File: src/rtl/alarm_scheduler.sv
// -----------------------------------------------------------------------------
// alarm_scheduler
//
// Multi-slot alarm scheduler that runs beside the adjustable HMS clock. It
// holds NUM_ALARMS programmable hh:mm slots. When the clock's second rolls
// onto :00 and an enabled slot matches the current hour and minute, the
// scheduler rings. Stop and snooze buttons end the ring or postpone it.
//
// Ports
//   clk, rst         system clock, synchronous active-high reset
//   en_in            scheduler enable; low forces idle and blocks matching
//   bcdHour_in       current hour   (BCD 00..23)
//   bcdMinute_in     current minute (BCD 00..59)
//   bcdSecond_in     current second (BCD 00..59)
//   cfg_we_in        one-cycle slot write strobe
//   cfg_idx_in       slot to write
//   cfg_hour_in      alarm hour   (BCD)
//   cfg_minute_in    alarm minute (BCD)
//   cfg_enable_in    slot enable value to write
//   stopBtn_in       one-cycle stop pulse
//   snoozeBtn_in     one-cycle snooze pulse
//   ring_out         alarm sounding
//   ringIdx_out      slot that caused the current ring/snooze
//   snooze_out       snooze in progress
//   alarmEn_out      per-slot enable bits
//   cfgErr_out       one-cycle pulse on a rejected config write
// -----------------------------------------------------------------------------
module alarm_scheduler #(
  parameter int NUM_ALARMS     = 4,
  parameter int RING_SECONDS   = 60,
  parameter int SNOOZE_MINUTES = 5,
  localparam int IDX_W         = $clog2(NUM_ALARMS)
) (
  input  logic                  clk,
  input  logic                  rst,
  input  logic                  en_in,
  input  logic [7:0]            bcdHour_in,
  input  logic [7:0]            bcdMinute_in,
  input  logic [7:0]            bcdSecond_in,
  input  logic                  cfg_we_in,
  input  logic [IDX_W-1:0]      cfg_idx_in,
  input  logic [7:0]            cfg_hour_in,
  input  logic [7:0]            cfg_minute_in,
  input  logic                  cfg_enable_in,
  input  logic                  stopBtn_in,
  input  logic                  snoozeBtn_in,
  output logic                  ring_out,
  output logic [IDX_W-1:0]      ringIdx_out,
  output logic                  snooze_out,
  output logic [NUM_ALARMS-1:0] alarmEn_out,
  output logic                  cfgErr_out
);

  typedef enum logic [1:0] {
    S_IDLE   = 2'd0,
    S_RING   = 2'd1,
    S_SNOOZE = 2'd2
  } state_t;

  localparam logic [IDX_W:0] NUM_LIM  = (IDX_W + 1)'(NUM_ALARMS);
  localparam logic [7:0]     RING_LIM = 8'(RING_SECONDS);
  localparam logic [9:0]     SNZ_LOAD = 10'(SNOOZE_MINUTES * 60);

  // A BCD byte is legal when its low digit is 0..9 and the whole value does
  // not exceed max_v; max_v (23 or 59) already bounds the high digit.
  function automatic logic bcd_ok(input logic [7:0] v, input logic [7:0] max_v);
    return (v[3:0] <= 4'd9) && (v <= max_v);
  endfunction

  state_t                  state_q, state_d;
  logic [IDX_W-1:0]        ring_idx_q, ring_idx_d;
  logic [7:0]              ring_cnt_q, ring_cnt_d;
  logic [9:0]              snz_cnt_q, snz_cnt_d;
  logic                    ring_q, ring_d;
  logic                    snooze_q, snooze_d;
  logic                    cfg_err_q, cfg_err_d;
  logic [7:0]              sec_prev_q, sec_prev_d;
  logic                    primed_q, primed_d;
  logic [7:0]              slot_hour_q [NUM_ALARMS];
  logic [7:0]              slot_hour_d [NUM_ALARMS];
  logic [7:0]              slot_min_q  [NUM_ALARMS];
  logic [7:0]              slot_min_d  [NUM_ALARMS];
  logic [NUM_ALARMS-1:0]   slot_en_q, slot_en_d;

  logic                    sec_tick;
  logic                    slot_hit;
  logic [IDX_W-1:0]        hit_idx;
  logic                    match;
  logic                    cfg_ok;
  logic                    kill;

  // Second tick: any change of the second value after the priming cycle,
  // so clock adjustments that jump the seconds also count as a tick.
  always_comb begin
    sec_prev_d = bcdSecond_in;
    primed_d   = 1'b1;
    sec_tick   = primed_q && (bcdSecond_in != sec_prev_q);
  end

  // Slot match on the pre-write slot contents; scanning downward leaves the
  // lowest matching index as the winner.
  always_comb begin
    slot_hit = 1'b0;
    hit_idx  = '0;
    for (int i = NUM_ALARMS - 1; i >= 0; i--) begin
      if (slot_en_q[i] && (slot_hour_q[i] == bcdHour_in) &&
          (slot_min_q[i] == bcdMinute_in)) begin
        slot_hit = 1'b1;
        hit_idx  = IDX_W'(i);
      end
    end
    match = sec_tick && (bcdSecond_in == 8'h00) && en_in && slot_hit;
  end

  // Configuration port
  always_comb begin
    cfg_ok = cfg_we_in && bcd_ok(cfg_hour_in, 8'h23) &&
             bcd_ok(cfg_minute_in, 8'h59) && ({1'b0, cfg_idx_in} < NUM_LIM);
    cfg_err_d  = cfg_we_in && !cfg_ok;
    slot_hour_d = slot_hour_q;
    slot_min_d  = slot_min_q;
    slot_en_d   = slot_en_q;
    for (int i = 0; i < NUM_ALARMS; i++) begin
      if (cfg_ok && (cfg_idx_in == IDX_W'(i))) begin
        slot_hour_d[i] = cfg_hour_in;
        slot_min_d[i]  = cfg_minute_in;
        slot_en_d[i]   = cfg_enable_in;
      end
    end
    // Disabling the slot that is currently ringing or snoozing cancels it.
    kill = cfg_ok && !cfg_enable_in && (cfg_idx_in == ring_idx_q) &&
           (state_q != S_IDLE);
  end

  // Ring / snooze state machine
  always_comb begin
    state_d    = state_q;
    ring_idx_d = ring_idx_q;
    ring_cnt_d = ring_cnt_q;
    snz_cnt_d  = snz_cnt_q;
    unique case (state_q)
      S_IDLE: begin
        ring_cnt_d = '0;
        snz_cnt_d  = '0;
        if (match) begin
          state_d    = S_RING;
          ring_idx_d = hit_idx;
        end
      end
      S_RING: begin
        if (stopBtn_in) begin
          state_d = S_IDLE;
        end else if (snoozeBtn_in) begin
          state_d   = S_SNOOZE;
          snz_cnt_d = SNZ_LOAD;
        end else if (sec_tick) begin
          ring_cnt_d = ring_cnt_q + 8'd1;
          if (ring_cnt_d == RING_LIM) begin
            state_d = S_IDLE;
          end
        end
      end
      S_SNOOZE: begin
        if (stopBtn_in) begin
          state_d = S_IDLE;
        end else if (sec_tick) begin
          snz_cnt_d = snz_cnt_q - 10'd1;
          if (snz_cnt_q == 10'd1) begin
            state_d    = S_RING;
            ring_cnt_d = '0;
          end
        end
      end
      default: state_d = S_IDLE;
    endcase
    if (!en_in || kill) begin
      state_d    = S_IDLE;
      ring_cnt_d = '0;
      snz_cnt_d  = '0;
    end
    ring_d   = (state_d == S_RING);
    snooze_d = (state_d == S_SNOOZE);
  end

  // Register stage: state, counters, slots and registered outputs
  always_ff @(posedge clk) begin
    sec_prev_q <= sec_prev_d;
    if (rst) begin
      state_q    <= S_IDLE;
      ring_idx_q <= '0;
      ring_cnt_q <= '0;
      snz_cnt_q  <= '0;
      ring_q     <= 1'b0;
      snooze_q   <= 1'b0;
      cfg_err_q  <= 1'b0;
      primed_q   <= 1'b0;
      slot_en_q  <= '0;
      for (int i = 0; i < NUM_ALARMS; i++) begin
        slot_hour_q[i] <= 8'h00;
        slot_min_q[i]  <= 8'h00;
      end
    end else begin
      state_q     <= state_d;
      ring_idx_q  <= ring_idx_d;
      ring_cnt_q  <= ring_cnt_d;
      snz_cnt_q   <= snz_cnt_d;
      ring_q      <= ring_d;
      snooze_q    <= snooze_d;
      cfg_err_q   <= cfg_err_d;
      primed_q    <= primed_d;
      slot_en_q   <= slot_en_d;
      slot_hour_q <= slot_hour_d;
      slot_min_q  <= slot_min_d;
    end
  end

  assign ring_out    = ring_q;
  assign snooze_out  = snooze_q;
  assign ringIdx_out = ring_idx_q;
  assign alarmEn_out = slot_en_q;
  assign cfgErr_out  = cfg_err_q;

endmodule

File: config.mk
export PLATFORM = ihp-sg13g2
export DESIGN_NAME = alarm_scheduler
export DESIGN_NICKNAME = d
export VERILOG_FILES = /design/src/rtl/alarm_scheduler.sv
export SDC_FILE = /design/constraint.sdc
export NUM_CORES = 1
export LEC_CHECK = 0
export BUFFER_PORTS_ARGS = -buffer_cell sg13g2_buf_1
export CAP_MARGIN = 20
export CORE_UTILIZATION = 54
export CTS_BUF_LIST = sg13g2_buf_8
export CTS_CLUSTER_SIZE = 6
export DETAILED_ROUTE_END_ITERATION = 8
export PLACE_DENSITY_LB_ADDON = 0.08
export SLEW_MARGIN = 40
export SYNTH_ARGS = -nofsm -noshare
export SYNTH_HDL_FRONTEND = slang
export SYNTH_SLANG_ARGS = --single-unit
File: constraint.sdc
create_clock -name clk -period 1.2 [get_ports clk]
set_input_delay 0.06 -clock clk [delete_from_list [all_inputs] [get_ports clk]]
set_output_delay 0.06 -clock clk [all_outputs]
set_load 0.02 [all_outputs]
# Word-level counts from Yosys, hierarchy flattened
# Index checks and enable logic that the tools add are counted.
[word_totals]
output_inout_bits = 9
input_bits = 49
ff_bits = 102
elab_cells = 121
[op_classes]
reduce_logical = 37
n_mux = 31
magnitude_cmp = 4
eq_ne = 26
n_addsub = 2
[ops]
columns = ["op", "count"]
rows = [
  ["$eq A8 B8 Y1", 8],
  ["$mux W8", 6],
  ["$mux W10", 4],
  ["$pmux W10 S3", 1],
  ["$mux W2", 13],
  ["$logic_and A1 B1 Y1", 24],
  ["$pmux W8 S3", 1],
  ["$ne A2 B2 Y1 const B", 7],
  ["$eq A10 B1 Y1 const B", 1],
  ["$sub A10 B1 Y10 const B", 1],
  ["$add A8 B1 Y8 const B", 1],
  ["$eq A2 B2 Y1 const B", 4],
  ["$eq A8 B6 Y1 const B", 1],
  ["$le A4 B4 Y1 const B", 2],
  ["$le A8 B6 Y1 const B", 1],
  ["$le A8 B7 Y1 const B", 1],
  ["$logic_not A8 Y1", 1],
  ["$ne A8 B8 Y1", 1],
  ["$reduce_and A7 Y1", 1],
  ["$eq A2 B1 Y1 const B", 3],
  ["$pmux W2 S3", 1],
  ["$mux W1", 5],
  ["$reduce_and A5 Y1", 1],
  ["$logic_not A2 Y1", 2],
  ["7 further kinds", 9],
]

# Depth between registers and ports, before layout
# Gate-level depths: netlist of run 1.
[depth]
ltp_word = 12
depth_mapped = 9
depth_no_buf = 6

# Worst setup path before layout of run 1
# Ideal clock, no wire load.
[synth_timing]
kind = "register to register"
from = "register sec_prev_q[3]"
to = "register ring_cnt_q[2]"
period_less_slack_ps = 1184
required_time_ps = 1079
setup_ps = 121
path_stages_with_launch = 8
n_path_buf = 1
setup_slack_ps = 16
arrival_ps = 1064
path_cell_list = "dfrbpq_1 > xor2_1 > nor4_2 > a21oi_2 > a221oi_1 > buf_4 > o21ai_1 > a21oi_2"
[synth_via]
elab_chain_len = 4
elab_cells_between_ends = 5
cone_classes = "eq/ne: 3; reduce/logical: 2"
[synth_rtl]
columns = ["item", "line", "text"]
rows = [
  ["from (decl)", "77", "logic [7:0] sec_prev_q, sec_prev_d;"],
  ["from (signal assigned)", "187", "sec_prev_q <= sec_prev_d;"],
  ["$ne A8 B8 Y1 *", "97", "sec_tick = primed_q && (bcdSecond_in != sec_prev_q);"],
  ["$logic_and A1 B1 Y1 *", "97", ""],
  ["$ne A2 B2 Y1 (no source line)", "n/a", ""],
  ["$reduce_and A7 Y1 (no source line) *", "n/a", ""],
  ["to (signal assigned)", "205", "ring_cnt_q <= ring_cnt_d;"],
  ["to (decl)", "72", "logic [7:0] ring_cnt_q, ring_cnt_d;"],
]
# Mark *: on every way between the ends. The rest lies on a longest branch, timed or not.
# A chain may end at the register's enable or synchronous reset.

# Worst setup path in the final report of run 1
[layout_timing]
from = "register sec_prev_q[1]"
to = "register snz_cnt_q[6]"
[layout_via]
elab_chain_len = 4
[layout_rtl]
columns = ["item", "line", "text"]
rows = [
  ["$ne A8 B8 Y1", "97", ""],
  ["$logic_and A1 B1 Y1", "97", ""],
  ["$ne A2 B2 Y1 (no source line)", "n/a", ""],
  ["$reduce_and A5 Y1 (no source line)", "n/a", ""],
  ["to (signal assigned)", "206", "snz_cnt_q <= snz_cnt_d;"],
  ["to (decl)", "73", "logic [9:0] snz_cnt_q, snz_cnt_d;"],
]
# Every way passes these cells.

==> results of run 1 <==
[metrics by stage]
stage / utilization (%) / area (sq um) / power, W / instances
finish: 70.0 / 12400 / 0.00681 / 882
global route: 70.0 / 12400 / 0.00699 / 882
CTS: 69.2 / 12300 / 0.00682 / 876
detailed placement: 65.5 / 11600 / 0.00489 / 841
global placement: 65.5 / 11600 / 0.00489 / 841
floorplan: - / 10500 / 0.00473 / 689
[worst max-delay path, delay by kind of cell (launching register included)]
kind | cells | cell delay, ps
AND/OR/NAND/NOR | 1 | 240
buffers and inverters | 2 | 270
XOR/XNOR | 1 | 110
flip-flops | 1 | 170
AO/OA/AOI/OAI | 4 | 380
[cells by family (layout without fill, tap and decap cells)]
logic type      count (synthesis)  count (layout)  synth area share [%]
buf+inv                        46             239                  4.61
other cells                     1             100                0.0740
xor+xnor                       77              77                  11.4
simple gates                  253             253                  22.8
flops                         100             100                  50.0
mux                             1               1                 0.185
compound gates                112             112                  10.9
[worst paths after layout]
path                            slack, ps  cells after the start                            to
worst max-delay path                 -100                      8     snz_cnt_q[6]$_SDFFE_PP0P_
worst min-delay path                    7                      3         cfgErr_out$_SDFF_PP0_
worst max register to register       -100                      8     snz_cnt_q[6]$_SDFFE_PP0P_
worst min register to register        280                      1  slot_hour_q[14]$_SDFFE_PP0P_
[per-layer routing]
layer | vias up | part of all wire (%)
Metal1 | 2539 | -
Metal3 | 151 | 37
Metal2 | 2265 | 58
Metal4 | 0 | 4.7
Metal5 | - | 0
[where the power goes]
| group | switching [W] | total, W | internal [W] |
|---|---|---|---|
| logic | 0.000226 | 0.000360 | 0.000134 |
| registers | 0.00000581 | 0.00452 | 0.00452 |
| clock network | 0.000864 | 0.00193 | 0.00106 |
[state kept, by name (all words and copies together) (netlist names)]
signal,flops
sec_prev_q,8
cfgErr_out,1
slot_min_q,32
ring_cnt_q,8
state_q,2
slot_hour_q,32
alarmEn_out,4
snz_cnt_q,10
primed_q,1
ringIdx_out,2
[cell type report]
class | count | area (sq um) | share of cell area (%)
tie | 100 | 726 | 5.83
clock inverter | 12 | 65.3 | 0.525
multi-input combinational | 443 | 4580 | 36.8
timing repair buffer | 196 | 1690 | 13.6
clock buffer | 17 | 401 | 3.22
inverter | 14 | 76.2 | 0.613
sequential | 100 | 4900 | 39.4
[cells in the final DEF, fill, tap and decap left out, types with 2 or more instances in the layout]
| cell type | instances |
|---|---|
| dlygate4sd3_1 | 6 |
| nor2b_1 | 7 |
| a21o_1 | 6 |
| nand2_1 | 110 |
| buf_2 | 28 |
| nor2_2 | 4 |
| buf_4 | 5 |
| xnor2_1 | 65 |
| and2_1 | 21 |
| a21oi_2 | 12 |
| and3_1 | 6 |
| nand2_2 | 3 |
| nor4_2 | 9 |
| xor2_1 | 12 |
| nor3_2 | 4 |
| nor4_1 | 7 |
| buf_8 | 25 |
| dfrbpq_1 | 99 |
| inv_1 | 26 |
| nand3_1 | 9 |
| nor2_1 | 16 |
| tiehi | 100 |
| buf_1 | 149 |
| nand4_1 | 20 |
| or2_1 | 3 |
| and2_2 | 2 |
| nand2b_1 | 20 |
| a21oi_1 | 70 |
| nand3b_1 | 3 |
| o21ai_1 | 17 |
| nor3_1 | 6 |
| a22oi_1 | 6 |
[what timing repair did]
item	CTS	global route
gates resized for setup	19	14
endpoints found under the setup margin	22	22
hold buffers	4	2
endpoints found under the hold margin	4	2
setup buffers	2	4
pin swaps	28	19
==> flow_metrics.tcl, run 1 <==
set metrics [dict create \
    status "finished with violations" \
    violations "fanout limit, setup timing" \
    hp-start "cfg_we_in" \
    slew-limit-headroom_pct 88.7 \
    rsz0062_at_grt "true" \
    peakVddDrop_mv 16.3 \
    preCtsSetupSlack_ps -158 \
    setup_viol 20 \
    drive_above_1_share_pct 10.7 \
    drt-initial-drc-count 247 \
    synth_area_leader_cell "dfrbpq_1" \
    ys_warn_count 1 \
    final_hold_viol_count 0 \
    path_cells "xor2_1 > nor4_2 > buf_2 > a21oi_2 > buf_8 > a21oi_2 > o21ai_1 > a21oi_1" \
    metal3_wirelength_um 7770 \
    antenna_found_initial 0 \
    syn2layout_area_growth_pct 26.9 \
    io_buffers 57 \
    crit_top_cell "a21oi_2" \
    wl_metal4_um 1000 \
    post_drt_wl_per_cell_um 24.0 \
    cts_tree "done" \
    yosys_most_used_dff "dfrbpq_1" \
    critPathSlowestCell "nor4_2" \
    clock_latency_ps 230 \
    worstPathRequired_ps 1300 \
    p_leak_nw 394 \
    cap_violations 0 \
    diodes 0 \
    synth.cell_area_sq_um 9800 \
    wl_metal2_um 12400 \
    grt_pass1_vias 4949 \
    fmax_ghz 0.770 \
    drcViolationCount 0 \
    synth-seq-cells 100 \
    cpPeakStageDelay_ps 240 \
    n_fill_cell 868 \
    period_share_pct 108 \
    yosysSeqAreaShare_pct 50.0 \
    setup-tns-final_ps -1300 \
    hp-class "primary input to flop" \
    synth_top_area_share_pct 50.0 \
    placeableCoreArea_sq_um 17800 \
    vias 4955 \
    crit_fanout 6 \
    ys_types 33 \
    ant_nets 0 \
    crit_arrival_ps 1400 \
    synth_cells 590 \
    numCtsBuffers 17 \
    root_buffer "buf_8" \
    worst_pin_slew_ps 283 \
    period_needed_ps 1300 \
    final_nets 921 \
    ios 58 \
    startpoint "sec_prev_q[1]$_DFF_P_" \
    drtPass1Iterations 4 \
    r2r_start "sec_prev_q[1]$_DFF_P_" \
    hpwl_um 16900 \
    grtUsagemetal2_pct 28.4 \
    place_congestion 0.484 \
    critical_path_class "flop to flop" \
    nWellTaps 0 \
    final.setup.worst_slack_ps -98.0 \
    cp-end-kind "flop" \
    skew_ps 4.06 \
    metal3_usage_pct 13.4 \
    grt-busiest-layer "Metal2" \
    grtUsagemetal4_pct 0.459 \
    synth.most_common_cell "nand2_1" \
    grt_use_total_pct 10.1 \
    drv_fanout 1 \
    clockBufferDepth 2 \
    die_w_um 170 \
    clock_sinks 100 \
    cp-start-kind "flop" \
    whs_ps 7.22 \
    die_height_um 170 \
    power_density_nw_per_um2 547 \
    viasPerCell 5.62 \
    fp-row-count 35 \
    report.final.slew_viol_count 0 \
    synth_area_leaders "dfrbpq_1 50%, xnor2_1 9.6%, nand2_1 8.4%, a21oi_1 7.3%, nand4_1 2.2%" \
    grt_pass1_wl_um 32700 \
    cts.clk_slew.worst_paths_ps 30 \
    synthTopCellsByCount "113 x nand2_1, 100 x dfrbpq_1, 79 x a21oi_1" \
    initial_core_util_pct 55.1 \
    die-area_sq_um 28800 \
    grt_max_degree 17 \
    wl_um 21100 \
    syn_area_per_cell_sq_um 16.6 \
    htree_levels 4 \
    gr-total-overflow 0 \
]
Power figures use the tool's default switching activity.
==> run 2: changes to the inputs <==
--- a/config.mk
+++ b/config.mk
@@ -5,12 +5,12 @@
 export SDC_FILE = /design/constraint.sdc
 export NUM_CORES = 1
 export LEC_CHECK = 0
-export BUFFER_PORTS_ARGS = -buffer_cell sg13g2_buf_1
 export CAP_MARGIN = 20
-export CORE_UTILIZATION = 54
+export CORE_UTILIZATION = 58
 export CTS_BUF_LIST = sg13g2_buf_8
 export CTS_CLUSTER_SIZE = 6
 export DETAILED_ROUTE_END_ITERATION = 8
+export DONT_BUFFER_PORTS = 1
 export PLACE_DENSITY_LB_ADDON = 0.08
 export SLEW_MARGIN = 40
 export SYNTH_ARGS = -nofsm -noshare
==> flow_metrics.tcl, run 2 (synthesis gave the netlist of run 1 again) <==
set metrics [dict create \
    critical_path_class "flop to flop" \
    htree_levels 4 \
    setup_viol 18 \
    skew_ps 6.58 \
    die_w_um 165 \
    die-area_sq_um 27200 \
    setup-tns-final_ps -1470 \
    grt_pass1_wl_um 30500 \
    viasPerCell 5.89 \
    violations "fanout limit, setup timing" \
    cp-end-kind "flop" \
    drv_fanout 2 \
    fp-row-count 34 \
    place_congestion 0.476 \
    clock_latency_ps 230 \
    initial_core_util_pct 58.8 \
    ant_nets 0 \
    clockBufferDepth 2 \
    hp-class "primary input to flop" \
    root_buffer "buf_8" \
    place_area_sq_um 10800 \
    slew-limit-headroom_pct 86.1 \
    final_hold_viol_count 0 \
    syn2layout_area_growth_pct 21.7 \
    period_share_pct 111 \
    clock_sinks 100 \
    r2r_start "sec_prev_q[0]$_DFF_P_" \
    drive_above_1_share_pct 9.52 \
    vias 4639 \
    reg2reg_slack_ps -140 \
    final_cell_mix "111 x nand2_1, 100 x tiehi, 97 x dfrbpq_1" \
    rr_worst_depth 8 \
    report.final.slew_viol_count 0 \
    die_height_um 165 \
    finalPower_w 0.00672 \
    final_area_sq_um 11900 \
    gr-total-overflow 0 \
    power_density_nw_per_um2 564 \
    hpwl_um 14900 \
    numCtsBuffers 17 \
    fmax_ghz 0.747 \
    holdPathStages 4 \
    n_fill_cell 790 \
    drt-initial-drc-count 240 \
    wl_um 20300 \
    grt_use_total_pct 10.1 \
    crit_fanout 7 \
    cts_tree "done" \
    hp-start "snoozeBtn_in" \
    post-place-cells 724 \
    io_buffers 0 \
    final.setup.worst_slack_ps -138 \
    drtPass1Iterations 6 \
    peakVddDrop_mv 10.6 \
    ios 58 \
    final_util_pct 71.6 \
    antenna_found_initial 0 \
    placeableCoreArea_sq_um 16700 \
    diodes 0 \
    reg_top3 "slot_hour_q (32), slot_min_q (32), snz_cnt_q (10)" \
    cp-start-kind "flop" \
    layout_commonest_cell "nand2_1" \
    post_drt_wl_per_cell_um 25.8 \
    crit_arrival_ps 1440 \
    cts.clk_slew.worst_paths_ps 30 \
    period_needed_ps 1340 \
    multi_input_area_sq_um 4530 \
    worst_pin_slew_ps 349 \
    drcViolationCount 0 \
    grt_max_degree 64 \
    worstPathRequired_ps 1310 \
    seq_area_sq_um 4900 \
    cap_violations 0 \
    worstReg2RegEnd "ring_cnt_q[2]$_SDFFE_PP0P_" \
    layout.cells.non_filler 788 \
    min_to "snz_cnt_q[3]$_SDFFE_PP0P_" \
    grt_pass1_vias 4476 \
    p_leak_nw 357 \
    status "finished with violations" \
    rsz0062_at_grt "true" \
    final_nets 827 \
    nWellTaps 0 \
]
## run 2: per-stage QoR
stage	worst slack, ps	hold slack (ps)
after floorplan	15.8	92.2
after global placement	-68.5	93.1
after detailed placement	-87.9	93.0
after CTS	-72.5	-111
after global routing	-220	81.9
final	-138	81.5
## run 2: power breakdown
part | switching (W) | internal [W]
logic | 0.000164 | 0.000132
clock network | 0.000840 | 0.00106
registers | 0.00000707 | 0.00452
total | 0.00101 | 0.00571
## run 2: critical path: stages (launching register included)
cell and delay (ps):
dfrbpq_1 180, xor2_1 110, nor4_2 230, buf_1 140, a21oi_2 70, a221oi_1 170, buf_2 160, o21ai_1 90
a21oi_2 70
## run 2: what timing repair did
action,4_1_cts,5_1_grt
hold buffers,12,17
pin swaps,8,17
setup buffers,3,3
hold endpoints to repair,70,60
gates resized for setup,9,12
endpoints found under the setup margin,21,22
## run 2: cell type report
class / count / area share [%]
tie: 100 / 6.09
timing repair buffer: 102 / 10.3
sequential: 100 / 41.1
multi-input combinational: 443 / 38.0
clock inverter: 12 / 0.548
clock buffer: 17 / 3.36
inverter: 14 / 0.639
## run 2: routing by layer
| metal | GRT usage (%) | routed length, um | vias to the layer above |
|---|---|---|---|
| Metal1 | - | - | 2350 |
| Metal2 | 27.7 | 11400 | 2133 |
| Metal3 | 14.1 | 7920 | 156 |
| Metal4 | 0 | 934 | 0 |
| Metal5 | 0 | 0 | - |
## run 2: worst max-delay path by stage
stage                                startpoint                    endpoint  slack, ps  cells after the start
after floorplan           sec_prev_q[3]$_DFF_P_  ring_cnt_q[2]$_SDFFE_PP0P_         20                      7
after CTS                 sec_prev_q[0]$_DFF_P_  ring_cnt_q[2]$_SDFFE_PP0P_        -70                      8
after global routing      sec_prev_q[3]$_DFF_P_  ring_cnt_q[7]$_SDFFE_PP0P_       -220                      8
after global placement    sec_prev_q[3]$_DFF_P_   snz_cnt_q[1]$_SDFFE_PP0P_        -70                      7
after detailed placement  sec_prev_q[2]$_DFF_P_   snz_cnt_q[1]$_SDFFE_PP0P_        -90                      7
final                     sec_prev_q[0]$_DFF_P_  ring_cnt_q[2]$_SDFFE_PP0P_       -140                      8
==> run 3: changes to the inputs <==
--- a/config.mk
+++ b/config.mk
@@ -12,6 +12,7 @@
 export DETAILED_ROUTE_END_ITERATION = 8
 export DONT_BUFFER_PORTS = 1
 export PLACE_DENSITY_LB_ADDON = 0.08
+export RECOVER_POWER = 50
 export SLEW_MARGIN = 40
 export SYNTH_ARGS = -nofsm -noshare
 export SYNTH_HDL_FRONTEND = slang
==> flow_metrics.tcl, run 3 (synthesis gave the netlist of run 1 again) <==
set metrics [dict create \
    seq_area_sq_um 4900 \
    setup_viol 18 \
    status "finished with violations" \
    hp-class "primary input to flop" \
    violations "fanout limit, setup timing" \
    root_buffer "buf_8" \
    critical_path_class "flop to flop" \
    place_congestion 0.476 \
    drive_above_1_share_pct 8.38 \
    grt_pass1_vias 4476 \
    post_drt_wl_per_cell_um 25.8 \
    report.final.slew_viol_count 0 \
    ios 58 \
    peakVddDrop_mv 10.8 \
    period_needed_ps 1330 \
    vias 4647 \
    path_cells "xor2_1 > nor4_2 > buf_1 > a21oi_2 > buf_4 > buf_8 > a21o_1 > a21o_1 > a21oi_2" \
    reg2reg_slack_ps -130 \
    cts.clk_slew.worst_paths_ps 30 \
    clockBufferDepth 2 \
    antenna_found_initial 0 \
    crit_fanout 5 \
    ant_nets 0 \
    reg_top3 "slot_hour_q (32), slot_min_q (32), snz_cnt_q (10)" \
    drcViolationCount 0 \
    clock_latency_ps 230 \
    initial_core_util_pct 58.8 \
    grt_use_total_pct 10.1 \
    cp-start-kind "flop" \
    place_area_sq_um 10800 \
    final.setup.worst_slack_ps -126 \
    diodes 0 \
    cpPeakStageDelay_ps 240 \
    cap_violations 0 \
    drt-initial-drc-count 227 \
    worst_pin_slew_ps 332 \
    grt_max_degree 64 \
    cp-end-kind "flop" \
    gr-total-overflow 0 \
    grt_pass1_wl_um 30500 \
    clock_sinks 100 \
    die_w_um 165 \
    io_buffers 0 \
    rsz0062_at_grt "true" \
    hpwl_um 14900 \
    layout_commonest_cell "nand2_1" \
    power_density_nw_per_um2 567 \
    fmax_ghz 0.754 \
    n_fill_cell 798 \
    slew-limit-headroom_pct 86.8 \
    final_hold_viol_count 0 \
    drv_fanout 2 \
    final_nets 827 \
    crit_arrival_ps 1430 \
    setup-tns-final_ps -1380 \
    wl_um 20300 \
    fp-row-count 34 \
    htree_levels 4 \
    die-area_sq_um 27200 \
    skew_ps 7.50 \
    nWellTaps 0 \
    viasPerCell 5.90 \
    multi_input_area_sq_um 4530 \
    die_height_um 165 \
    final_area_sq_um 11900 \
    placeableCoreArea_sq_um 16700 \
    numCtsBuffers 17 \
    finalPower_w 0.00673 \
    syn2layout_area_growth_pct 21.1 \
    period_share_pct 110 \
    critPathSlowestCell "nor4_2" \
    p_leak_nw 357 \
    cts_tree "done" \
    worstPathRequired_ps 1300 \
    drtPass1Iterations 4 \
    final_cell_mix "111 x nand2_1, 100 x tiehi, 97 x dfrbpq_1" \
]
==> run 3: where the power goes <==
group          total, W  switching [W]  internal, W
Sequential      0.00452     0.00000712      0.00452
Clock           0.00191       0.000848      0.00106
Combinational  0.000295       0.000163     0.000131
==> run 3: path summary, 6_finish.rpt <==
kind | depth (start not counted) | endpoint | startpoint
setup reg to reg | 9 | state_q[0]$_SDFF_PP0_ | sec_prev_q[0]$_DFF_P_
setup / recovery | 9 | state_q[0]$_SDFF_PP0_ | sec_prev_q[0]$_DFF_P_
hold / removal | 4 | snz_cnt_q[3]$_SDFFE_PP0P_ | snoozeBtn_in
hold reg to reg | 1 | slot_min_q[7]$_SDFFE_PP0P_ | slot_min_q[7]$_SDFFE_PP0P_
==> run 3: cell type report <==
| type | count | share of cell area [%] |
|---|---|---|
| clock inverter | 12 | 0.550 |
| multi-input combinational | 443 | 38.2 |
| inverter | 14 | 0.642 |
| tie | 100 | 6.11 |
| timing repair buffer | 102 | 9.84 |
| sequential | 100 | 41.3 |
| clock buffer | 17 | 3.38 |
==> run 3: per-layer routing <==
layer	global-route usage [%]	up-vias	part of all wire, %	routed length (um)
Metal5	0	-	0	0
Metal2	27.7	2120	56	11300
Metal1	-	2352	-	-
Metal3	14.1	175	39	7940
Metal4	0	0	5.2	1060
==> run 3: worst max-delay path, delay by kind of cell (launching register included) <==
family / cells / cell delay (ps)
AND/OR/NAND/NOR: 1 / 240
XOR/XNOR: 1 / 110
flip-flops: 1 / 180
AO/OA/AOI/OAI: 4 / 390
buffers and inverters: 3 / 310
==> run 3: through the flow <==
step	std cells	utilization (%)	setup WS [ps]	hold WS, ps
after floorplan	689	-	15.8	92.2
after CTS	768	69.2	-72.5	-111
after detailed placement	724	64.8	-87.9	93.0
after global routing	788	71.3	-220	81.9
final	788	71.3	-126	78.8
after global placement	724	64.8	-68.5	93.1
==> run 3: what timing repair did <==
action | CTS | global route
endpoints found under the hold margin | 70 | 60
setup endpoints to repair | 21 | 22
setup buffers | 3 | 3
hold buffers | 12 | 17
resized for setup | 9 | 12
gates cloned | 0 | 0
pin swaps | 8 | 17
